===== src/rtl/mc_ctrl_pkg.sv =====
// Shared encodings for the multicycle RISC-V controller: FSM states, opcodes,
// datapath mux selects and the immediate-format decode helper.
package mc_ctrl_pkg;

  typedef enum logic [4:0] {
    S_IDLE, S_FETCH, S_DECODE, S_MEMADR, S_MEMREAD, S_MEMWB, S_MEMWRITE,
    S_EXECR, S_EXECI, S_ALUWB, S_BRANCH, S_JAL, S_JALR, S_JALR_PC,
    S_LUI, S_AUIPC, S_ERR
  } state_t;

  localparam logic [6:0] OP_LOAD   = 7'b0000011;
  localparam logic [6:0] OP_STORE  = 7'b0100011;
  localparam logic [6:0] OP_RTYPE  = 7'b0110011;
  localparam logic [6:0] OP_ITYPE  = 7'b0010011;
  localparam logic [6:0] OP_BRANCH = 7'b1100011;
  localparam logic [6:0] OP_JAL    = 7'b1101111;
  localparam logic [6:0] OP_JALR   = 7'b1100111;
  localparam logic [6:0] OP_LUI    = 7'b0110111;
  localparam logic [6:0] OP_AUIPC  = 7'b0010111;

  localparam logic [1:0] SRC_A_PC    = 2'b00;
  localparam logic [1:0] SRC_A_OLDPC = 2'b01;
  localparam logic [1:0] SRC_A_RS1   = 2'b10;

  localparam logic [1:0] SRC_B_RS2   = 2'b00;
  localparam logic [1:0] SRC_B_IMM   = 2'b01;
  localparam logic [1:0] SRC_B_FOUR  = 2'b10;

  localparam logic [1:0] ALU_ADD     = 2'b00;
  localparam logic [1:0] ALU_SUB     = 2'b01;
  localparam logic [1:0] ALU_FUNCT   = 2'b10;

  localparam logic [1:0] RES_ALUOUT  = 2'b00;
  localparam logic [1:0] RES_DATA    = 2'b01;
  localparam logic [1:0] RES_ALU     = 2'b10;
  localparam logic [1:0] RES_IMM     = 2'b11;

  localparam logic [2:0] IMM_I = 3'b000;
  localparam logic [2:0] IMM_S = 3'b001;
  localparam logic [2:0] IMM_B = 3'b010;
  localparam logic [2:0] IMM_J = 3'b011;
  localparam logic [2:0] IMM_U = 3'b100;

  localparam logic [2:0] F3_BEQ  = 3'b000;
  localparam logic [2:0] F3_BNE  = 3'b001;
  localparam logic [2:0] F3_BLT  = 3'b100;
  localparam logic [2:0] F3_BGE  = 3'b101;
  localparam logic [2:0] F3_BLTU = 3'b110;
  localparam logic [2:0] F3_BGEU = 3'b111;

  function automatic logic [2:0] imm_src_of(input logic [6:0] op);
    case (op)
      OP_STORE:         return IMM_S;
      OP_BRANCH:        return IMM_B;
      OP_JAL:           return IMM_J;
      OP_LUI, OP_AUIPC: return IMM_U;
      default:          return IMM_I;
    endcase
  endfunction

endpackage


===== src/rtl/multicycle_controller_branch_cond.sv =====
// Branch-taken decision from funct3 and the ALU compare flags.
module branch_cond
  import mc_ctrl_pkg::*;
(
  input  logic [2:0] funct3,
  input  logic       zero,
  input  logic       lt,
  output logic       taken
);

  always_comb begin
    taken = 1'b0;
    case (funct3)
      F3_BEQ:           taken = zero;
      F3_BNE:           taken = !zero;
      F3_BLT, F3_BLTU:  taken = lt;
      F3_BGE, F3_BGEU:  taken = !lt;
      default:          taken = 1'b0;
    endcase
  end

endmodule


===== src/rtl/multicycle_controller.sv =====
// Moore multicycle control FSM with memory ready/timeout handling and an
// instret counter. Define MC_ILLEGAL_TRAP_EN to trap unlisted opcodes into ERR.
module multicycle_controller
  import mc_ctrl_pkg::*;
#(
  parameter int MEM_TIMEOUT = 16,
  parameter int INSTRET_W   = 32
) (
  input  logic                 clk,
  input  logic                 rst_n,
  input  logic [6:0]           op,
  input  logic [2:0]           funct3,
  input  logic                 zero,
  input  logic                 lt,
  input  logic                 mem_ready,
  output logic                 mem_req,
  output logic                 mem_write,
  output logic                 adr_src,
  output logic                 ir_write,
  output logic                 pc_write,
  output logic                 reg_write,
  output logic [1:0]           alu_src_a,
  output logic [1:0]           alu_src_b,
  output logic [1:0]           alu_op,
  output logic [1:0]           result_src,
  output logic [2:0]           imm_src,
  output logic                 bus_err,
  output logic                 illegal_op,
  output logic [INSTRET_W-1:0] instret
);

  localparam int WAIT_W = (MEM_TIMEOUT > 1) ? $clog2(MEM_TIMEOUT + 1) : 1;
  localparam logic [WAIT_W-1:0] WAIT_LAST =
    (MEM_TIMEOUT > 0) ? WAIT_W'(MEM_TIMEOUT - 1) : '0;

  state_t                 state_q, state_d;
  logic [WAIT_W-1:0]      wait_q, wait_d;
  logic [INSTRET_W-1:0]   instret_q, instret_d;
  logic                   bus_err_q, bus_err_d;
  logic                   br_taken;
  logic                   timeout_hit;

  branch_cond u_branch_cond (
    .funct3 (funct3),
    .zero   (zero),
    .lt     (lt),
    .taken  (br_taken)
  );

  assign imm_src = imm_src_of(op);
  assign bus_err = bus_err_q;
  assign instret = instret_q;

  // Moore strobes; only the fetch enables and branch pc_write look at inputs.
  always_comb begin
    mem_req    = 1'b0;
    mem_write  = 1'b0;
    adr_src    = 1'b0;
    ir_write   = 1'b0;
    pc_write   = 1'b0;
    reg_write  = 1'b0;
    alu_src_a  = SRC_A_PC;
    alu_src_b  = SRC_B_RS2;
    alu_op     = ALU_ADD;
    result_src = RES_ALUOUT;
    case (state_q)
      S_FETCH: begin
        mem_req    = 1'b1;
        alu_src_b  = SRC_B_FOUR;
        result_src = RES_ALU;
        ir_write   = mem_ready;
        pc_write   = mem_ready;
      end
      S_DECODE: begin
        alu_src_a = SRC_A_OLDPC;
        alu_src_b = SRC_B_IMM;
      end
      S_MEMADR: begin
        alu_src_a = SRC_A_RS1;
        alu_src_b = SRC_B_IMM;
      end
      S_MEMREAD: begin
        mem_req = 1'b1;
        adr_src = 1'b1;
      end
      S_MEMWB: begin
        result_src = RES_DATA;
        reg_write  = 1'b1;
      end
      S_MEMWRITE: begin
        mem_req   = 1'b1;
        mem_write = 1'b1;
        adr_src   = 1'b1;
      end
      S_EXECR: begin
        alu_src_a = SRC_A_RS1;
        alu_op    = ALU_FUNCT;
      end
      S_EXECI: begin
        alu_src_a = SRC_A_RS1;
        alu_src_b = SRC_B_IMM;
        alu_op    = ALU_FUNCT;
      end
      S_ALUWB: reg_write = 1'b1;
      S_BRANCH: begin
        alu_src_a = SRC_A_RS1;
        alu_op    = ALU_SUB;
        pc_write  = br_taken;
      end
      S_JAL: begin
        alu_src_a = SRC_A_OLDPC;
        alu_src_b = SRC_B_FOUR;
        pc_write  = 1'b1;
      end
      S_JALR: begin
        alu_src_a = SRC_A_RS1;
        alu_src_b = SRC_B_IMM;
      end
      S_JALR_PC: begin
        alu_src_a = SRC_A_OLDPC;
        alu_src_b = SRC_B_FOUR;
        pc_write  = 1'b1;
      end
      S_LUI: begin
        result_src = RES_IMM;
        reg_write  = 1'b1;
      end
      S_AUIPC: begin
        alu_src_a = SRC_A_OLDPC;
        alu_src_b = SRC_B_IMM;
      end
      default: ;
    endcase
  end

  // Completion is checked before the timeout so a late ready still wins.
  assign timeout_hit = (MEM_TIMEOUT != 0) && mem_req && !mem_ready && (wait_q == WAIT_LAST);

`ifdef MC_ILLEGAL_TRAP_EN
  logic illegal_q, illegal_d;
`endif

  always_comb begin
    state_d   = state_q;
    bus_err_d = bus_err_q;
`ifdef MC_ILLEGAL_TRAP_EN
    illegal_d = illegal_q;
`endif
    case (state_q)
      S_IDLE:     state_d = S_FETCH;
      S_FETCH:    if (mem_ready) state_d = S_DECODE;
      S_DECODE: begin
        case (op)
          OP_LOAD, OP_STORE: state_d = S_MEMADR;
          OP_RTYPE:          state_d = S_EXECR;
          OP_ITYPE:          state_d = S_EXECI;
          OP_BRANCH:         state_d = S_BRANCH;
          OP_JAL:            state_d = S_JAL;
          OP_JALR:           state_d = S_JALR;
          OP_LUI:            state_d = S_LUI;
          OP_AUIPC:          state_d = S_AUIPC;
          default: begin
`ifdef MC_ILLEGAL_TRAP_EN
            state_d   = S_ERR;
            illegal_d = 1'b1;
`else
            state_d   = S_FETCH;
`endif
          end
        endcase
      end
      S_MEMADR:   state_d = (op == OP_STORE) ? S_MEMWRITE : S_MEMREAD;
      S_MEMREAD:  if (mem_ready) state_d = S_MEMWB;
      S_MEMWB:    state_d = S_FETCH;
      S_MEMWRITE: if (mem_ready) state_d = S_FETCH;
      S_EXECR, S_EXECI, S_JAL, S_JALR_PC, S_AUIPC: state_d = S_ALUWB;
      S_ALUWB, S_BRANCH, S_LUI: state_d = S_FETCH;
      S_JALR:     state_d = S_JALR_PC;
      default:    state_d = state_q;
    endcase
    if (timeout_hit) begin
      state_d   = S_ERR;
      bus_err_d = 1'b1;
    end
  end

  always_comb begin
    wait_d = wait_q;
    if (state_d != state_q)
      wait_d = '0;
    else if (mem_req && !mem_ready)
      wait_d = wait_q + WAIT_W'(1);
  end

  always_comb begin
    instret_d = instret_q;
    if (state_d == S_FETCH && state_q != S_FETCH && state_q != S_IDLE)
      instret_d = instret_q + INSTRET_W'(1);
  end

  always_ff @(posedge clk or negedge rst_n) begin
    if (!rst_n) begin
      state_q   <= S_IDLE;
      wait_q    <= '0;
      instret_q <= '0;
      bus_err_q <= 1'b0;
    end else begin
      state_q   <= state_d;
      wait_q    <= wait_d;
      instret_q <= instret_d;
      bus_err_q <= bus_err_d;
    end
  end

`ifdef MC_ILLEGAL_TRAP_EN
  always_ff @(posedge clk or negedge rst_n) begin
    if (!rst_n) illegal_q <= 1'b0;
    else        illegal_q <= illegal_d;
  end
  assign illegal_op = illegal_q;
`else
  assign illegal_op = 1'b0;
`endif

endmodule


===== config.mk =====
export PLATFORM = asap7
export DESIGN_NAME = multicycle_controller
export DESIGN_NICKNAME = d
export VERILOG_FILES = /design/src/rtl/mc_ctrl_pkg.sv /design/src/rtl/multicycle_controller_branch_cond.sv /design/src/rtl/multicycle_controller.sv
export SDC_FILE = /design/constraint.sdc
export NUM_CORES = 1
export LEC_CHECK = 0
export ABC_CLOCK_PERIOD_IN_PS = 250
export BUFFER_PORTS_ARGS = -buffer_cell BUFx2_ASAP7_75t_R
export CORE_MARGIN = 3
export CORE_UTILIZATION = 50
export CORNER = BC
export DETAILED_ROUTE_END_ITERATION = 16
export HOLD_SLACK_MARGIN = 10.0
export MAX_ROUTING_LAYER = M5
export PLACE_DENSITY_LB_ADDON = 0.2
export SYNTH_ARGS = -nofsm -noshare
export SYNTH_HDL_FRONTEND = slang
export SYNTH_HIERARCHICAL = 1
export SYNTH_MINIMUM_KEEP_SIZE = 0
export SYNTH_SLANG_ARGS = --single-unit

===== constraint.sdc =====
# times in ps, capacitances in fF
create_clock -name clk -period 250 [get_ports clk]
set_input_delay 37.5 -clock clk [delete_from_list [all_inputs] [get_ports clk]]
set_output_delay 37.5 -clock clk [all_outputs]
set_load 1 [all_outputs]

==> flow_summary.toml, run 1 <==
[routing]
drt_wl_total_mm = 1.03
dr.pass1.iters = 2
vias = 3622
routedWlPerCell_um = 1.86
antenna_left = 0
wl_m2_um = 361
drc = 0
drtIter0Drc = 93
m4_length_um = 110
post_drt_via_cell_ratio = 6.51
m3_length_um = 510

[yosys]
synth_comb_area_leader = "simple AND/OR/NAND/NOR gates"
ys_ff_latch = 43
mappedNetlistArea_um2 = 44.1
ys_types = 33
syn_avg_cell_area_um2 = 0.136
synthSimpleGateAreaFrac = 0.274
synth_fa_ha_area_frac = 0.00297
synth_cells = 324
synthXorXnorAreaFrac = 0.138
ys_seq_area_frac = 0.369
yosysWarnings = 33
synth-compound-area-share = 0.130

[clock_tree]
path_clk_slew_ps = 29
ctsHoldBuffers = 0
clkSinkCount = 43
cts.path.max_buffers = 2
cts-root-buf = "BUFx2"
cts_tree = "done"
insertion_delay_ps = 40
cts-htree-levels = 2
numCtsBuffers = 5

[grt]
grt_overflow = 0
grt_pass1_wl_mm = 1.64
grt_pass1_vias = 3246
grt_max_degree = 44
grtUsageTotal = 0.0659

[power]
p_per_area_mw_per_mm2 = 5810
p_leak_nw = 38.7
pwr-share-clk = 0.460
ir_drop_v = 0.00369
intPower_uw = 237
combPwrFrac = 0.110
power.net_switching_uw = 107
power_frac_seq = 0.430
swShare = 0.311

[place]
placed_cell_area_um2 = 56.5
dp_cells = 536
pre_cts_slack_ps = -10.5
dp_hpwl_um = 828
io_buffers = 64
place_congestion = 0.598

[job]
cap_violations = 0

[sta]
layout_min_cycle_time_ps = 256
fin_ws_ps = -6.34
rsz0062_at_grt = "yes"
period_share = 1.03
setup_violations = 27
final_hold_viol_count = 0
max_freq_mhz = 3900
slew_viol_final = 0
worstMarginPinSlew_ps = 141
slew_headroom = 0.560
setup_tns_ps = -64.6
clock_skew_ps = 4.16

[critical_path]
endpoint_kind = "flop"
critPathArrivalTime_ps = 284
worst_ep_required_time_ps = 277
worstSetupStartpointType = "flop"
critical_path.max_fanout = 16
crit_type = "reg2reg"

[layout]
finish.instance_area_um2 = 59.0
fin_cells = 556
drive_gt1_frac = 0.431
n_antenna_cell = 0
post-route-util = 0.709
nNetsFinal = 504
fillCellCount = 453
area_delta_synth_final_pct = 33.8

[status]
violations = "setup timing"
status = "complete, but fails checks"

[floorplan]
die_w_um = 15.4
dieArea_um2 = 237
core_region_area_um2 = 83.2
initial_core_util = 0.530
std_cell_rows = 33
pin_count = 66
die_y_um = 15.4

[worst_hold_path]
hp-class = "in2async"
==> cell usage in the layout (no fill, tap or decap), drive strengths merged, types with 12 or more instances in the layout <==
cell type / count
BUF: 143
INV: 48
DFFASRHQN: 43
TIEHI: 43
XNOR2: 34
OR4: 24
OR3: 21
AND3: 19
AND2: 18
OR5: 12
==> worst paths after layout <==
path / depth (start not counted) / slack [ps] / startpoint / endpoint
hold / removal: 1 / 19 / rst_n / instret[20]
setup reg to reg: 8 / -6 / wait_q[2] / instret[10]
min in group clk: 1 / 38 / bus_err / bus_err
hold reg to reg: 1 / 38 / bus_err / bus_err
max in group asynchronous: 1 / 199 / rst_n / instret[4]
setup / recovery: 8 / -6 / wait_q[2] / instret[10]
==> flip-flops by register name, indices dropped and copies added (netlist names) <==
signal / count
instret: 32
state_q: 5
wait_q: 5
bus_err: 1
==> logic make-up (layout without fill, tap and decap cells) <==
| family | count (synthesis) | in the layout |
|---|---|---|
| AND/OR/NAND/NOR | 126 | 126 |
| other | 2 | 44 |
| flip-flops | 43 | 43 |
| XOR/XNOR | 36 | 36 |
| AO/OA/AOI/OAI | 49 | 49 |
| buffers and inverters | 67 | 191 |
| adder cells (fa/ha/maj) | 1 | 1 |
==> worst max-delay path, cell delays in order, from the launching register on <==
cell	delay (ps)
DFFASRHQNx1	48
OR4x1	27
OR3x1	22
AO211x2	20
OA31x2	21
OR4x2	36
BUFx12f	19
OR5x1	37
XNOR2x1	10
==> area by class of cell <==
type | count | area (um^2) | area share
repair buffers | 136 | 11.7 | 0.198
clock inverters | 1 | 0.0729 | 0.00124
clock buffers | 7 | 0.773 | 0.0131
tie cells | 44 | 1.92 | 0.0326
flip-flops and latches | 43 | 16.3 | 0.276
multi-input cells | 212 | 24.3 | 0.411
inverters | 47 | 2.08 | 0.0353
well taps | 66 | 1.92 | 0.0326
==> layer usage <==
layer / part of all wire / global-route usage
M2: 0.35 / 0.108
M3: 0.49 / 0.102
M4: 0.11 / 0.0204
M5: 0.049 / 0.0158
M6: 0 / -
M7: 0 / -
==> synthesized netlist by cell type, drive strengths merged <==
cell type | instances | share of area
AOI211 | 1 | 0.0040
INV | 47 | 0.047
AOI21 | 5 | 0.013
AO21 | 10 | 0.020
DFFASRHQN | 43 | 0.37
OR3 | 21 | 0.042
TIELO | 1 | 0.00099
OR2 | 5 | 0.0099
OR4 | 24 | 0.056
OAI21 | 7 | 0.019
AND3 | 19 | 0.038
XNOR2 | 34 | 0.13
MAJ | 1 | 0.0030
AO221 | 2 | 0.0066
NOR2 | 2 | 0.0040
BUF | 20 | 0.037
NAND2 | 10 | 0.020
AND2 | 18 | 0.036
XOR2 | 2 | 0.0073
AND4 | 11 | 0.025
AO211 | 2 | 0.011
OA211 | 10 | 0.026
NOR3 | 2 | 0.0073
OR5 | 12 | 0.032
OA31 | 1 | 0.0050
TIEHI | 1 | 0.00099
OA21 | 11 | 0.025
AND5 | 2 | 0.0053
==> stage by stage <==
stage          power, mW  hold WS [ps]
2_1_floorplan      0.171          20.6
3_3_place_gp       0.190          37.3
3_5_place_dp       0.190          37.6
4_1_cts            0.346          21.9
5_1_grt            0.356          20.5
6_report           0.343          18.6
==> power by group through the flow <==
stage	Clock [mW]	Sequential (mW)	Combinational, mW
global placement	0	0.153	0.0369
global route	0.169	0.148	0.0400
finish	0.158	0.147	0.0377
detailed placement	0	0.153	0.0374
floorplan	0	0.153	0.0185
CTS	0.161	0.147	0.0375
==> what timing repair did <==
action | in CTS | in global routing
endpoints found under the setup margin | 33 | 37
resized for setup | 5 | 9
setup buffers | 2 | 8
pin swaps | 5 | 3
cloned | 1 | 1
Note: power is estimated with default switching activity, not from simulation.
==> run 2, diff against run 1 <==
--- a/config.mk
+++ b/config.mk
@@ -6,7 +6,7 @@
 export NUM_CORES = 1
 export LEC_CHECK = 0
 export ABC_CLOCK_PERIOD_IN_PS = 250
-export BUFFER_PORTS_ARGS = -buffer_cell BUFx2_ASAP7_75t_R
+export BUFFER_PORTS_ARGS = -buffer_cell BUFx4_ASAP7_75t_R
 export CORE_MARGIN = 3
 export CORE_UTILIZATION = 50
 export CORNER = BC
==> flow_summary.toml, run 2 (synthesized netlist as in run 1, its figures left out) <==
[floorplan]
die_y_um = 15.4
die_w_um = 15.4
pin_count = 66
std_cell_rows = 33
dieArea_um2 = 237
initial_core_util = 0.530
core_region_area_um2 = 83.2

[critical_path]
reg2reg_from = "wait_q[3]"
worstSetupStartpointType = "flop"
crit_type = "reg2reg"
cp_common_cell = "OR3x1"
worst_ep_required_time_ps = 278
critPathArrivalTime_ps = 289
worst-path-buf-inv = 1
critical_path.max_fanout = 5
crit_path_cell_trace = "OR4x1, OR3x1, AO211x2, OA31x2, OR4x2, BUFx2, OR3x1, XNOR2x2"
endpoint_kind = "flop"
cpPeakStageDelay_ps = 48
cpMaxStageDelayCell = "DFFASRHQNx1"
cp_top_family = "simple AND/OR/NAND/NOR gates"
cp-startpoint = "wait_q[3]"

[power]
combPwrFrac = 0.120
power.net_switching_uw = 110
ir_drop_v = 0.00378
p_per_area_mw_per_mm2 = 5390
swShare = 0.327
power_frac_seq = 0.437
intPower_uw = 227
p_leak_nw = 44.5
total_power_uw = 337
pwr-share-clk = 0.443

[layout]
finish.instance_area_um2 = 62.5
largest_reg_flops = 32
fin_cells = 570
post-route-util = 0.751
n_antenna_cell = 0
nNetsFinal = 518
area_delta_synth_final_pct = 41.8
final_common_cell = "BUFx3"
mostFrequentLayoutCells = "62 x BUFx3, 61 x BUFx4, 44 x INVx1"
drive_gt1_frac = 0.448

[job]
cap_violations = 0

[sta]
slew_headroom = 0.733
final_hold_viol_count = 0
rsz0062_at_grt = "yes"
setup_tns_ps = -178
fin_ws_ps = -10.8
clock_skew_ps = 4.48
slew_viol_final = 0
layout_min_cycle_time_ps = 261
setup_violations = 32
fin_hold_ws_ps = 11.6
max_freq_mhz = 3830
worstMarginPinSlew_ps = 85.3
period_share = 1.04

[clock_tree]
numCtsBuffers = 5
cts-htree-levels = 2
path_clk_slew_ps = 31
insertion_delay_ps = 41
cts-root-buf = "BUFx2"
clkSinkCount = 43
cts.path.max_buffers = 2
cts_tree = "done"

[place]
dp_hpwl_um = 827
place_congestion = 0.608
pre_cts_slack_ps = -14.9
io_buffers = 64
placed_cell_area_um2 = 58.6
dp_cells = 536

[worst_hold_path]
hp-class = "in2async"

[routing]
antenna_left = 0
vias = 3751
routedWlPerCell_um = 1.91
drtIter0Drc = 88
dr.pass1.iters = 4
post_drt_via_cell_ratio = 6.58
drc = 0
drt_wl_total_mm = 1.09

[status]
status = "complete, but fails checks"
violations = "setup timing"

[grt]
grt_pass1_wl_mm = 1.66
grt_max_degree = 44
grtUsageTotal = 0.0665
grt_overflow = 0
grt_pass1_vias = 3358
==> run 2: cell types whose count changed in the layout (fill, tap and decap cells not counted), sizes merged <==
| cell | previous run | this run |
|---|---|---|
| BUF | 143 | 156 |
| OR4 | 24 | 25 |
==> run 2: timing repair <==
item | in CTS | in global routing
endpoints found under the setup margin | 40 | 38
cloned | 1 | 3
resized for setup | 11 | 17
setup buffers | 9 | 12
endpoints found under the hold margin | 26 | 0
hold buffers | 1 | 0
pin swaps | 3 | 7
==> run 2: power by group through the flow <==
stage          combinational (mW)  sequential [mW]  clock (mW)
4_1_cts                    0.0403            0.147       0.150
5_1_grt                    0.0430            0.147       0.157
3_3_place_gp               0.0396            0.153           0
3_5_place_dp               0.0399            0.153           0
2_1_floorplan              0.0185            0.153           0
6_report                   0.0406            0.147       0.149
==> run 2: final timing paths <==
kind | to | slack [ps] | cells past startpoint
min in group clk | bus_err | 38 | 1
max reg2reg | instret[6] | -11 | 8
max | instret[6] | -11 | 8
max in group asynchronous | instret[0] | 209 | 2
min | instret[21] | 12 | 2
min reg2reg | bus_err | 38 | 1
==> run 2: metal layers <==
metal / routed length, um / up-vias / track usage
M1: - / 1408 / -
M2: 369 / 2032 / 0.107
M3: 552 / 257 / 0.105
M4: 121 / 54 / 0.0202
M5: 47 / 0 / 0.0148
M6: 0 / 0 / -
M7: 0 / - / -
==> run 2: final cells by class <==
class / instances / area [um^2]
clock buffer: 7 / 0.671
sequential: 43 / 16.3
clock inverter: 1 / 0.0875
tie: 44 / 1.92
multi-input combinational: 213 / 24.3
fill: 412 / 20.7
inverter: 47 / 2.14
timing repair buffer: 149 / 15.2
tap: 66 / 1.92
